[config.mk]
export PLATFORM = asap7
export DESIGN_NAME = irrigation_zone_scheduler
export DESIGN_NICKNAME = d
export VERILOG_FILES = /design/src/rtl/irrigation_zone_scheduler_pkg.sv /design/src/rtl/irrigation_zone_scheduler_rr_arbiter.sv /design/src/rtl/irrigation_zone_scheduler.sv
export SDC_FILE = /design/constraint.sdc
export NUM_CORES = 1
export LEC_CHECK = 0
export BUFFER_PORTS_ARGS = -buffer_cell BUFx2_ASAP7_75t_R
export CORE_ASPECT_RATIO = 0.6
export CORE_UTILIZATION = 64
export CORNER = WC
export DETAILED_ROUTE_END_ITERATION = 7
export GPL_TIMING_DRIVEN = 0
export PLACE_DENSITY = 0.87
export SYNTH_ARGS = -nofsm -noshare
export SYNTH_HDL_FRONTEND = slang
export SYNTH_SLANG_ARGS = --single-unit
[constraint.sdc]
# times in ps, capacitances in fF
create_clock -name Clock -period 1145 [get_ports Clock]
set_clock_uncertainty 5 [all_clocks]
set_input_delay 114.5 -clock Clock [delete_from_list [all_inputs] [get_ports Clock]]
set_output_delay 114.5 -clock Clock [all_outputs]
set_load 1 [all_outputs]
[src/rtl/irrigation_zone_scheduler_pkg.sv]
// Shared types for the irrigation zone scheduler.
//   state_t     : FSM state encoding
//   MODE_ASP/GOT: latched irrigation mode values (Mode[i]=1 sprinkler, 0 drip)
//   cmd_t       : machine command bundle decoded from state and mode
// Grant is one-hot: bit z set selects the valve of zone z, all-zero means no valve open.
package irrigation_zone_scheduler_pkg;

  typedef enum logic [2:0] {
    ST_IDLE     = 3'd0,
    ST_FILL     = 3'd1,
    ST_IRRIGATE = 3'd2,
    ST_CLEAN    = 3'd3,
    ST_ERROR    = 3'd4
  } state_t;

  localparam logic MODE_ASP = 1'b1;
  localparam logic MODE_GOT = 1'b0;

  typedef struct packed {
    logic fill;
    logic asp;
    logic got;
    logic clean;
    logic busy;
    logic fault;
  } cmd_t;

  // Command decode; commands are mutually exclusive by construction.
  function automatic cmd_t decode_cmd(input state_t st, input logic mode);
    cmd_t c;
    c       = '0;
    c.fill  = (st == ST_FILL);
    c.asp   = (st == ST_IRRIGATE) && (mode == MODE_ASP);
    c.got   = (st == ST_IRRIGATE) && (mode == MODE_GOT);
    c.clean = (st == ST_CLEAN);
    c.busy  = (st != ST_IDLE);
    c.fault = (st == ST_ERROR);
    return c;
  endfunction

endpackage

[src/rtl/irrigation_zone_scheduler_rr_arbiter.sv]
// Round-robin arbiter: selects the first set request at or after ptr, wrapping.
//   Req     : request vector
//   ptr     : highest-priority zone index
//   winner  : one-hot winner (zero if no request)
//   win_idx : index of the winner (0 if no request)
module irrigation_zone_scheduler_rr_arbiter #(
  parameter int unsigned N_ZONES = 4
) (
  input  logic [N_ZONES-1:0]         Req,
  input  logic [$clog2(N_ZONES)-1:0] ptr,
  output logic [N_ZONES-1:0]         winner,
  output logic [$clog2(N_ZONES)-1:0] win_idx
);

  localparam int unsigned ZW = $clog2(N_ZONES);

  logic          found;
  int unsigned   j;
  logic [ZW-1:0] idx;

  // Scan from ptr upward with wrap; first hit wins.
  always_comb begin
    found   = 1'b0;
    win_idx = '0;
    j       = 0;
    idx     = '0;
    for (int unsigned i = 0; i < N_ZONES; i++) begin
      j   = (32'(ptr) + i) % N_ZONES;
      idx = ZW'(j);
      if (!found && Req[idx]) begin
        found   = 1'b1;
        win_idx = idx;
      end
    end
    winner = found ? (N_ZONES'(1) << win_idx) : '0;
  end

endmodule

[src/rtl/irrigation_zone_scheduler.sv]
// Irrigation zone scheduler: shares one tank/pump machine among N_ZONES zones.
// Round-robin zone selection, tank fill ordering, timed sprinkler/drip window,
// periodic cleaning pass, and an error park state.
//   Clock, Reset        : clock (rising edge), async active-high reset
//   Req[i], Mode[i]     : zone i request, zone i mode (1 sprinkler, 0 drip), sampled at grant
//   Tank_Full, Err      : asynchronous field inputs, 2-flop synchronised
//   Grant               : one-hot valve select of the zone being irrigated
//   Cmd_Fill/Asp/Got/Clean : machine commands, mutually exclusive
//   Busy, Fault         : not IDLE, in ERROR
module irrigation_zone_scheduler
  import irrigation_zone_scheduler_pkg::*;
#(
  parameter int unsigned N_ZONES     = 4,
  parameter int unsigned CNT_W       = 16,
  parameter int unsigned T_ASP       = 100,
  parameter int unsigned T_GOT       = 200,
  parameter int unsigned T_CLEAN     = 50,
  parameter int unsigned CLEAN_EVERY = 8
) (
  input  logic               Clock,
  input  logic               Reset,
  input  logic [N_ZONES-1:0] Req,
  input  logic [N_ZONES-1:0] Mode,
  input  logic               Tank_Full,
  input  logic               Err,
  output logic [N_ZONES-1:0] Grant,
  output logic               Cmd_Fill,
  output logic               Cmd_Asp,
  output logic               Cmd_Got,
  output logic               Cmd_Clean,
  output logic               Busy,
  output logic               Fault
);

  localparam int unsigned ZW = $clog2(N_ZONES);
  localparam int unsigned CW = $clog2(CLEAN_EVERY + 1);

  state_t             state_q, state_d;
  logic [ZW-1:0]      zone_q, zone_d;
  logic               mode_q, mode_d;
  logic [ZW-1:0]      ptr_q, ptr_d;
  logic [CW-1:0]      cnt_q, cnt_d;
  logic [CNT_W-1:0]   timer_q, timer_d;
  logic               tank_m, tank_s;
  logic               err_m, err_s;
  logic [N_ZONES-1:0] winner;
  logic [ZW-1:0]      win_idx;
  logic [N_ZONES-1:0] grant_d;
  cmd_t               cmd_d;

  // Two-flop synchronisers for the field inputs.
  always_ff @(posedge Clock or posedge Reset) begin
    if (Reset) begin
      tank_m <= 1'b0;
      tank_s <= 1'b0;
      err_m  <= 1'b0;
      err_s  <= 1'b0;
    end else begin
      tank_m <= Tank_Full;
      tank_s <= tank_m;
      err_m  <= Err;
      err_s  <= err_m;
    end
  end

  irrigation_zone_scheduler_rr_arbiter #(
    .N_ZONES (N_ZONES)
  ) u_arb (
    .Req     (Req),
    .ptr     (ptr_q),
    .winner  (winner),
    .win_idx (win_idx)
  );

  // State and datapath registers; outputs are registered decodes of the next state.
  always_ff @(posedge Clock or posedge Reset) begin
    if (Reset) begin
      state_q   <= ST_IDLE;
      zone_q    <= '0;
      mode_q    <= 1'b0;
      ptr_q     <= '0;
      cnt_q     <= '0;
      timer_q   <= '0;
      Grant     <= '0;
      Cmd_Fill  <= 1'b0;
      Cmd_Asp   <= 1'b0;
      Cmd_Got   <= 1'b0;
      Cmd_Clean <= 1'b0;
      Busy      <= 1'b0;
      Fault     <= 1'b0;
    end else begin
      state_q   <= state_d;
      zone_q    <= zone_d;
      mode_q    <= mode_d;
      ptr_q     <= ptr_d;
      cnt_q     <= cnt_d;
      timer_q   <= timer_d;
      Grant     <= grant_d;
      Cmd_Fill  <= cmd_d.fill;
      Cmd_Asp   <= cmd_d.asp;
      Cmd_Got   <= cmd_d.got;
      Cmd_Clean <= cmd_d.clean;
      Busy      <= cmd_d.busy;
      Fault     <= cmd_d.fault;
    end
  end

  // Next-state logic. Every IRRIGATE cycle consumes one timer count, including
  // the cycle in which a tank drop is seen, so FILL pauses never shorten the window.
  always_comb begin
    state_d = state_q;
    zone_d  = zone_q;
    mode_d  = mode_q;
    ptr_d   = ptr_q;
    cnt_d   = cnt_q;
    timer_d = timer_q;
    if (err_s) begin
      state_d = ST_ERROR;
    end else begin
      unique case (state_q)
        ST_IDLE: begin
          if (|winner) begin
            zone_d  = win_idx;
            mode_d  = Mode[win_idx];
            timer_d = (Mode[win_idx] == MODE_ASP) ? CNT_W'(T_ASP - 1) : CNT_W'(T_GOT - 1);
            state_d = tank_s ? ST_IRRIGATE : ST_FILL;
          end
        end
        ST_FILL: begin
          if (tank_s) state_d = ST_IRRIGATE;
        end
        ST_IRRIGATE: begin
          if (timer_q == '0) begin
            ptr_d = (zone_q == ZW'(N_ZONES - 1)) ? '0 : zone_q + ZW'(1);
            cnt_d = cnt_q + CW'(1);
            if (cnt_q == CW'(CLEAN_EVERY - 1)) begin
              timer_d = CNT_W'(T_CLEAN - 1);
              state_d = ST_CLEAN;
            end else begin
              state_d = ST_IDLE;
            end
          end else begin
            timer_d = timer_q - CNT_W'(1);
            if (!tank_s) state_d = ST_FILL;
          end
        end
        ST_CLEAN: begin
          if (timer_q == '0) begin
            cnt_d   = '0;
            state_d = ST_IDLE;
          end else begin
            timer_d = timer_q - CNT_W'(1);
          end
        end
        ST_ERROR: begin
          state_d = ST_IDLE;
        end
        default: begin
          state_d = ST_IDLE;
        end
      endcase
    end
  end

  // Output decode of the next state, so registered outputs track the state register.
  always_comb begin
    cmd_d   = decode_cmd(state_d, mode_d);
    grant_d = (state_d == ST_IRRIGATE) ? (N_ZONES'(1) << zone_d) : '0;
  end

endmodule
==> metrics.md, run 1 <==
| Metric | Value |
|---|---|
| Syn Inst Count | `238` |
| WP data required | `1193 ps` |
| #FFs+latches synth | `41` |
| Internal power | `40.8 µW` |
| Number of I/O pins | `22` |
| Largest net degree at the start of global routing | `22` |
| Layout fillers | `270` |
| Number of remaining DRC errors | `0` |
| Hold Path Origin | `Err` |
| Root Buffer | `BUFx2` |
| Worst hold path type | `primary input to flip-flop` |
| Number of H-tree levels | `2` |
| Critical Path Sink Type | `flip-flop` |
| Slowest library cell on the worst path | `DFFASRHQNx1` |
| Placed insts | `341` |
| Vias/cell | `6.98` |
| Cts bufs inserted | `5` |
| GRT busiest layer | `M2` |
| Synth top area cells | `DFFASRHQNx1 (46%), AO21x1 (5.4%), OA21x2 (5.4%)` |
| DP HPWL | `438 µm` |
| Sw Pwr | `18.6 µW` |
| Post-Syn Area | `34.0 µm²` |
| Reg-to-reg setup timing slack | `638 ps` |
| Setup repair after global routing missed its margin | `no` |
| Sequential share of power | `0.437` |
| Maximum vdd drop | `0.000754 V` |
| Max stage delay on crit path | `121 ps` |
| Ys flop type | `DFFASRHQNx1` |
| Core area | `50.4 µm²` |
| Critical path peak fanout | `10` |
| Via count of the first global-routing pass | `2082` |
| Crit path kind | `flip-flop to flip-flop` |
| Startpoint Class | `flip-flop` |
| Longest Clk Path Bufs | `2` |
| Setup TNS | `0 ps` |
| Post-DRT Antenna Nets | `0` |
| Worst relative slew slack | `0.684` |
| Initial detailed-routing violation count | `95` |
| Drt first pass iters | `4` |
| Max Clk Rate | `1970 MHz` |
| Critical path cell sequence | `AND5x2, AND4x2, NAND2x1, OA21x2, BUFx6f, OAI21x1, AO32x1, BUFx3` |
| CTS tree | `built` |
| Combinational fraction of design power | `0.209` |
| Clk slew on worst S/H paths | `56 ps` |
| Util after Layout | `0.791` |
| Unique cell type count in the Yosys netlist | `36` |
| Height of the die | `7.65 µm` |
| Non-filler instance count after layout | `349` |
| Clock sink total | `41` |
| Worst r2r src | `timer_q[0]` |
| Post-cts sizing count | `0` |
| Die area | `87.3 µm²` |
| Tot GR Track Use | `0.0813` |
| Power Dens Cells | `1500 nW/µm²` |
| Register area share after synthesis | `0.457` |
| Post-DR wirelength/cell | `1.62 µm` |
| Synth Area per Inst | `0.143 µm²` |
| Routing usage on M3 | `0.143` |
| M4 Usage GRT | `0.0256` |
| Global-route wire length before repair | `937 µm` |
| P&R area growth vs syn | `17.3%` |
| Yosys top cell area share | `0.457` |
| Max-capacitance violation count | `0` |
| Total Wirelength | `567 µm` |
| Gpl congestion | `0.548` |
| Synth cell count leaders | `DFFASRHQNx1 (41), INVx1 (38), AO21x1 (21), OA21x2 (18), AND3x1 (12)` |
| Die X | `11.4 µm` |
| Leakage Power | `409 nW` |
| Antenna diode count | `0` |
| CP startpoint | `timer_q[0]` |
| Insertion delay to the later sink of the worst-skew pair | `81 ps` |
| Fin crit share | `0.442` |
| Share of layout cells above drive strength 1 | `0.294` |
| Pins Over Slew Limit | `0` |
| Worst Path Arrival | `554 ps` |
| Worst slew pin tran | `101 ps` |
| M2 GRT Util | `0.218` |
| Final-report hold violation count | `0` |
| Syn. warnings | `1` |
| Final #Nets | `320` |
| Post-CTS Setup Bufs | `0` |
| Via count | `2436` |
| Hold Path Stages | `1` |
| Cell taking the most area after synthesis | `DFFASRHQNx1` |
| Setup-failing EPs final | `0` |
| Tmin final | `507 ps` |
| # rows | `20` |
| Synth async-reset ratio | `1.00` |
| Status | `completed` |
| Hold-fix buffers at CTS | `0` |
| Initial Utilization | `0.675` |
| Most common cell in the netlist | `DFFASRHQNx1` |
| Clock power share | `0.354` |
| Net Sw Frac | `0.312` |
| FF-to-FF path depth | `8` |
| Total gr overflow | `0` |
| PortBufs | `21` |
-- layer usage --
metal / routed length, µm / part of all wire
M2: 233 / 0.41
M3: 250 / 0.44
M4: 72 / 0.13
M5: 11 / 0.019
M6: 0 / 0
M7: 0 / 0
-- critical path, delay by kind of cell, from the launching register on --
kind            cells  cell delay [ps]
simple gates        3              175
flops               1              121
compound gates      3              111
buf+inv             2               63
-- power by group through the flow --
stage | Sequential (mW) | Combinational [mW] | Clock, mW
floorplan | 0.0264 | 0.0100 | 0
global placement | 0.0268 | 0.0118 | 0
detailed placement | 0.0268 | 0.0124 | 0
CTS | 0.0261 | 0.0124 | 0.0213
global route | 0.0262 | 0.0132 | 0.0223
finish | 0.0261 | 0.0125 | 0.0212
-- kinds of logic (layout without fill, tap and decap cells) --
group / after synthesis / after routing / share of synthesized area
DFF: 41 / 41 / 0.457
buffers and inverters: 51 / 82 / 0.0865
and+or+nand+nor: 67 / 67 / 0.194
AOI/OAI and AO/OA: 77 / 77 / 0.257
other: 1 / 41 / 0.00129
xor gates and xnor gates: 1 / 1 / 0.00471
-- flip-flops by register name, summed over array words and instances, names as in the netlist --
name and cells:
Busy 1, Cmd_Asp 1, Cmd_Clean 1, Cmd_Fill 1, Cmd_Got 1, Fault 1, Grant 4, cnt_q 4
err_m 1, err_s 1, mode_q 1, ptr_q 2, state_q 2, tank_m 1, tank_s 1, timer_q 16
zone_q 2
-- placed cells by master (no fill, tap or decap), types with 6 or more instances in the layout --
| cell type | synthesis | layout |
|---|---|---|
| AND2x2 | 9 | 9 |
| AND3x1 | 12 | 12 |
| AO21x1 | 21 | 21 |
| AO32x1 | 7 | 7 |
| AOI21x1 | 6 | 6 |
| BUFx2 | 3 | 29 |
| DFFASRHQNx1 | 41 | 41 |
| INVx1 | 38 | 37 |
| NAND2x1 | 11 | 11 |
| NOR2x1 | 6 | 6 |
| OA21x2 | 18 | 18 |
| OAI21x1 | 8 | 8 |
| OR3x1 | 6 | 6 |
| TIEHIx1 | 1 | 41 |
-- layout make-up --
type	count	area, µm²	share of cell area
plain buffers	12	1.22	0.0307
inverters	39	1.74	0.0435
multi-input cells	145	15.5	0.388
repair buffers	23	2.03	0.0508
well taps	40	1.17	0.0292
tie cells	41	1.79	0.0449
flip-flops and latches	41	15.5	0.389
clock buffers	8	0.919	0.0230
-- path summary, 6_finish.rpt --
kind | endpoint
setup / recovery | timer_q[10]
hold / removal | err_m
setup reg to reg | timer_q[10]
hold reg to reg | tank_s
max in group asynchronous | timer_q[3]
min in group asynchronous | timer_q[1]
-- metrics by stage --
stage | hold WS, ps | instance area (µm²) | total power [mW] | setup WS [ps]
2_1_floorplan | 62.2 | 35.8 | 0.0365 | 683
3_3_place_gp | 62.3 | 38.5 | 0.0386 | 626
3_5_place_dp | 64.1 | 39.0 | 0.0391 | 625
4_1_cts | 19.5 | 39.9 | 0.0598 | 644
5_1_grt | 14.6 | 39.9 | 0.0617 | 631
6_report | 20.6 | 39.9 | 0.0598 | 638
No activity file was read; power rests on OpenSTA's default activity.
==> run 2, diff against run 1 <==
Settings changed: CORE_UTILIZATION 64 to 54, PLACE_DENSITY 0.87 to 0.79.
Clock period 1145 ps to 440 ps, I/O delays scaled along.
==> metrics.md, run 2 (synthesis gave the netlist of run 1 again) <==
| Metric | Value |
|---|---|
| Status | `complete, but fails checks` |
| Failing checks | `negative setup slack` |
| Height of the die | `8.15 µm` |
| Final #Nets | `352` |
| Die X | `12.2 µm` |
| Most common cell after layout, fill and taps aside | `BUFx2` |
| CTS tree | `built` |
| Post-route cell area | `43.0 µm²` |
| Critical path cell sequence | `AND5x2, AND4x2, BUFx6f, AND3x1, OA21x2, OA21x2, AND3x2` |
| Maximum vdd drop | `0.00264 V` |
| Register area | `15.5 µm²` |
| Initial Utilization | `0.561` |
| Via count | `2577` |
| Largest register FFs | `16` |
| Largest net degree at the start of global routing | `22` |
| Routing usage on M3 | `0.134` |
| Non-filler instance count after layout | `385` |
| Most common cell on crit path | `OA21x2` |
| Setup repair after global routing missed its margin | `yes` |
| # rows | `22` |
| P&R area growth vs syn | `26.3%` |
| Core area | `60.6 µm²` |
| WP data required | `488 ps` |
| Crit path kind | `flip-flop to flip-flop` |
| Longest Clk Path Bufs | `2` |
| M2 GRT Util | `0.221` |
| Worst hold path type | `primary input to async pin` |
| Max stage delay on crit path | `109 ps` |
| Total Wirelength | `652 µm` |
| Worst relative slew slack | `0.695` |
| Top Registers | `timer_q x16, Grant x4, cnt_q x4` |
| Startpoint Class | `flip-flop` |
| Power Dens Cells | `3750 nW/µm²` |
| Critical Path Sink Type | `flip-flop` |
| Number of remaining DRC errors | `0` |
| Max-capacitance violation count | `0` |
| Clock sink total | `41` |
| Tmin final | `472 ps` |
| Post-Place Worst Slack | `-55.0 ps` |
| Layout fillers | `292` |
| Setup TNS | `-408 ps` |
| Die area | `99.8 µm²` |
| Fin Hold WS | `9.83 ps` |
| Slowest library cell on the worst path | `DFFASRHQNx1` |
| Fin crit share | `1.07` |
| Max Clk Rate | `2120 MHz` |
| Gpl congestion | `0.524` |
| Final-report hold violation count | `0` |
| Number of I/O pins | `22` |
| Critical path peak fanout | `6` |
| Antenna diode count | `0` |
| Drt first pass iters | `5` |
| Global-route wire length before repair | `1.05 mm` |
| Worst Path Arrival | `520 ps` |
| Buf/Inv on CP | `1` |
| Setup-failing EPs final | `27` |
| Number of H-tree levels | `2` |
| Tot GR Track Use | `0.0800` |
| M4 Usage GRT | `0.0264` |
| GRT busiest layer | `M2` |
| Via count of the first global-routing pass | `2252` |
| Largest Register | `timer_q` |
| Post-DRT Antenna Nets | `0` |
| Total gr overflow | `0` |
| Share of layout cells above drive strength 1 | `0.367` |
| Top Family by Delay on Critical Path | `simple AND/OR/NAND/NOR gates` |
| Leakage Power | `472 nW` |
| Commonest non-fill, non-tap cells in the layout | `BUFx2 (51), DFFASRHQNx1 (41), TIEHIx1 (41), INVx1 (37), AO21x1 (21)` |
| Clk slew on worst S/H paths | `59 ps` |
| Vias/cell | `6.69` |
| Util after Layout | `0.709` |
| DP HPWL | `466 µm` |
| Post-DR wirelength/cell | `1.69 µm` |
| Root Buffer | `BUFx2` |
| Cts bufs inserted | `5` |
| Placed insts | `345` |
| Worst slew pin tran | `97.7 ps` |
| Insertion delay to the later sink of the worst-skew pair | `81 ps` |
| Placed inst area | `39.1 µm²` |
| Multi-input gate area | `15.6 µm²` |
| PortBufs | `21` |
| Pins Over Slew Limit | `0` |
| PnR worst setup slack | `-32.3 ps` |
| Final Power | `161 µW` |
| Initial detailed-routing violation count | `60` |
## run 2: cell types whose count changed in the layout (fill, tap and decap cells not counted), sizes merged
| cell | previous run | this run |
|---|---|---|
| BUF | 43 | 75 |
## run 2: power by group
| part | switching [mW] | internal, mW | leakage, nW | total, mW |
|---|---|---|---|---|
| Combinational | 0.0187 | 0.0186 | 371 | 0.0377 |
| Sequential | 0.00486 | 0.0625 | 85.0 | 0.0675 |
| Clock | 0.0274 | 0.0285 | 15.6 | 0.0559 |
| Total | 0.0510 | 0.110 | 472 | 0.161 |
## run 2: cell type report
class / instances / area share
Multi-Input combinational cell: 145 / 0.363
Sequential cell: 41 / 0.361
Timing Repair Buffer: 60 / 0.122
Tie cell: 41 / 0.0417
Inverter: 39 / 0.0404
Tap cell: 44 / 0.0298
Clock buffer: 8 / 0.0214
Buffer: 7 / 0.0203
## run 2: final timing paths
kind / start / end / slack, ps / cells after the start
min in group Clock: Tank_Full / tank_m / 27 / 4
max: timer_q[1] / Grant[2] / -32 / 7
max in group asynchronous: Reset / cnt_q[1] / 290 / 6
min: Reset / timer_q[0] / 10 / 4
max reg2reg: timer_q[1] / Grant[2] / -32 / 7
min reg2reg: tank_m / tank_s / 59 / 1
## run 2: worst register-to-register path, stage by stage, from the launching register on
cell and delay, ps:
DFFASRHQNx1 109, AND5x2 66, AND4x2 65, BUFx6f 34, AND3x1 35, OA21x2 41
OA21x2 45, AND3x2 44
## run 2: repair_timing
| item | CTS | global route |
|---|---|---|
| endpoints found under the setup margin | 32 | 32 |
| endpoints found under the hold margin | 9 | 2 |
| cloned | 1 | 1 |
| pin swaps | 16 | 17 |
| setup buffers | 22 | 5 |
| hold buffers | 6 | 2 |
| resized for setup | 10 | 4 |
## run 2: metal layers
| layer | routed length, µm | vias to the layer above |
|---|---|---|
| M4 | 91 | 15 |
| M7 | 0 | - |
| M3 | 284 | 180 |
| M2 | 266 | 1390 |
| M6 | 0 | 0 |
| M1 | - | 992 |
| M5 | 10 | 0 |
==> run 3, diff against run 2 <==
Settings changed: ABC_AREA from default to 1, CORE_UTILIZATION 54 to 55.
==> metrics.md, run 3 <==
| Metric | Value |
|---|---|
| Cts bufs inserted | `5` |
| Longest Clk Path Bufs | `2` |
| Post-route cell area | `53.3 µm²` |
| Yosys top cell area share | `0.355` |
| Unique cell type count in the Yosys netlist | `35` |
| Fin crit share | `1.21` |
| Total Wirelength | `803 µm` |
| Most common cell after layout, fill and taps aside | `BUFx2` |
| Combinational fraction of design power | `0.348` |
| PnR worst setup slack | `-94.2 ps` |
| Worst relative slew slack | `0.660` |
| Worst Path Arrival | `585 ps` |
| Syn Inst Count | `332` |
| Clock power share | `0.273` |
| Global-route wire length before repair | `1.31 mm` |
| Critical path peak fanout | `10` |
| # rows | `25` |
| Sw Pwr | `70.8 µW` |
| Via count of the first global-routing pass | `2839` |
| Max stage delay on crit path | `99 ps` |
| Register area share after synthesis | `0.355` |
| Height of the die | `8.91 µm` |
| Largest Register | `timer_q` |
| Synth cell count leaders | `INVx1 (47), NOR2x1 (44), DFFASRHQNx1 (41), NAND2x1 (36), OAI21x1 (26)` |
| Slowest library cell on the worst path | `DFFASRHQNx1` |
| M4 Wirelength | `106 µm` |
| Routed M3 length | `350 µm` |
| Via count | `3219` |
| Largest net degree at the start of global routing | `18` |
| Xor/xnor share of the synthesized area | `0.0330` |
| Commonest non-fill, non-tap cells in the layout | `BUFx2 (51), INVx1 (43), DFFASRHQNx1 (41), TIEHIx1 (41), NOR2x1 (39)` |
| Root Buffer | `BUFx4` |
| Most common cell in the netlist | `INVx1` |
| Crit path kind | `flip-flop to flip-flop` |
| Adder-Cell Fraction of Synth Area | `0` |
| Sequential share of power | `0.379` |
| Register area | `15.5 µm²` |
| Core area | `77.3 µm²` |
| Net Sw Frac | `0.392` |
| Fin Hold WS | `4.28 ps` |
| Number of H-tree levels | `2` |
| WP data required | `490 ps` |
| Top Registers | `timer_q x16, Grant x4, cnt_q x4` |
| Vias/cell | `6.57` |
| Max Clk Rate | `1870 MHz` |
| Setup-failing EPs final | `30` |
| Top Metal Used | `M5` |
| Largest register FFs | `16` |
| Tmin final | `534 ps` |
| Power Dens Cells | `3380 nW/µm²` |
| Die X | `13.5 µm` |
| Post-DR wirelength/cell | `1.64 µm` |
| Multi-input gate area | `25.2 µm²` |
| Ys flop type | `DFFASRHQNx1` |
| DP HPWL | `618 µm` |
| CTS tree | `built` |
| P&R area growth vs syn | `21.9%` |
| Pins Over Slew Limit | `0` |
| Die area | `120 µm²` |
| Buf/Inv on CP | `4` |
| Post-synthesis compound-gate area fraction | `0.201` |
| Post-DRT Antenna Nets | `0` |
| Number of remaining DRC errors | `0` |
| Setup TNS | `-2276 ps` |
| Max-capacitance violation count | `0` |
| Clock sink total | `41` |
| Layout fillers | `390` |
| Synth top area cells | `DFFASRHQNx1 (36%), NOR2x1 (8.8%), NAND2x1 (7.2%)` |
| Worst hold path type | `primary input to flip-flop` |
| Setup repair after global routing missed its margin | `yes` |
| Critical Path Sink Type | `flip-flop` |
| Insertion delay to the later sink of the worst-skew pair | `85 ps` |
| Cell taking the most area after synthesis | `DFFASRHQNx1` |
| Largest family of logic cells by synthesized area | `simple AND/OR/NAND/NOR gates` |
| Final #Nets | `451` |
| Drt first pass iters | `3` |
| M2 WL | `334 µm` |
| Post-Syn Area | `43.8 µm²` |
| Initial detailed-routing violation count | `72` |
| Simple-Gate Fraction of Synth Area | `0.326` |
| Gpl congestion | `0.560` |
| Failing checks | `negative setup slack` |
| Final-report hold violation count | `0` |
| Critical path cell sequence | `BUFx12, BUFx12f, OAI21x1, NOR2x2, NAND2x2, INVx1, AO21x1, AO21x2, NOR2x2, BUFx6f, AO21x1` |
| Total gr overflow | `0` |
| Status | `complete, but fails checks` |
| Synth Area per Inst | `0.132 µm²` |
| Share of layout cells above drive strength 1 | `0.320` |
| Initial Utilization | `0.566` |
| Synth async-reset ratio | `1.00` |
| #FFs+latches synth | `41` |
| Clk slew on worst S/H paths | `41 ps` |
| PortBufs | `21` |
| Top Family by Delay on Critical Path | `compound AO/OA/AOI/OAI gates` |
| Leakage Power | `602 nW` |
| Syn. warnings | `1` |
| Tot GR Track Use | `0.0863` |
| Internal power | `109 µW` |
| Maximum vdd drop | `0.00128 V` |
| Number of I/O pins | `22` |
| Placed inst area | `49.0 µm²` |
| Startpoint Class | `flip-flop` |
| Worst slew pin tran | `109 ps` |
| Antenna diode count | `0` |
-- run 3: cell types whose count changed in the layout (fill, tap and decap cells not counted), moves of 7 or more --
cell / previous run / this run
AO32x1: 7 / 0
NAND2x2: 2 / 12
OA21x2: 18 / 7
NOR2x2: 0 / 11
OAI21x1: 8 / 26
AOI21x1: 6 / 22
NOR2x1: 6 / 39
NAND2x1: 9 / 31
-- run 3: path summary, 6_finish.rpt --
check                               start          end  slack (ps)  cells after the start
worst max-delay path             ptr_q[0]   timer_q[1]         -94                     11
worst min-delay path            Tank_Full       tank_m           4                      3
worst max register to register   ptr_q[0]   timer_q[1]         -94                     11
worst min register to register      err_m        err_s          63                      1
max in group asynchronous           Reset         Busy         270                      6
min in group asynchronous           Reset  timer_q[15]          22                      4
-- run 3: area by class of cell --
type	instances	area share
inverter	54	0.0503
multi-input combinational	230	0.472
buffer	5	0.0186
clock buffer	5	0.00957
timing repair buffer	61	0.0926
clock inverter	3	0.00492
sequential	41	0.291
tap	50	0.0273
tie	41	0.0336
-- run 3: worst reg2reg max path, delay by kind of cell (launching register included) --
family / cells / stage delay [ps]
simple gates: 3 / 106
compound gates: 4 / 149
buf+inv: 4 / 146
flops: 1 / 99
-- run 3: stage by stage --
step	setup WS (ps)	utilization	cells	total power, mW
3_5_place_dp	-112	0.635	445	0.127
3_3_place_gp	-109	0.630	443	0.125
5_1_grt	-107	0.690	490	0.188
4_1_cts	-90.0	0.672	475	0.179
6_report	-94.2	0.690	490	0.181
2_1_floorplan	-74.3	-	372	0.118
-- run 3: cell families after synthesis --
group           Yosys count
buf+inv                  60
compound gates           81
flops                    41
xor+xnor                  9
simple gates            140
other cells               1
-- run 3: repair_timing --
| item | 4_1_cts | 5_1_grt |
|---|---|---|
| resized for setup | 13 | 9 |
| pin swaps | 12 | 14 |
| endpoints found under the setup margin | 34 | 33 |
| setup buffers | 16 | 15 |
| cloned | 1 | 0 |
| hold buffers | 6 | 0 |
| endpoints found under the hold margin | 15 | 0 |
-- run 3: layer usage --
layer,GRT usage,up-vias
M7,0,-
M2,0.227,1735
M4,0.0296,18
M5,0.0174,0
M1,-,1233
M6,0,0
M3,0.149,233
-- run 3: power by group through the flow --
stage | sequential (mW) | combinational [mW] | clock (mW)
after floorplan | 0.0704 | 0.0475 | 0
after global placement | 0.0712 | 0.0539 | 0
after detailed placement | 0.0712 | 0.0556 | 0
after CTS | 0.0685 | 0.0603 | 0.0505
after global routing | 0.0687 | 0.0658 | 0.0530
final | 0.0684 | 0.0628 | 0.0494
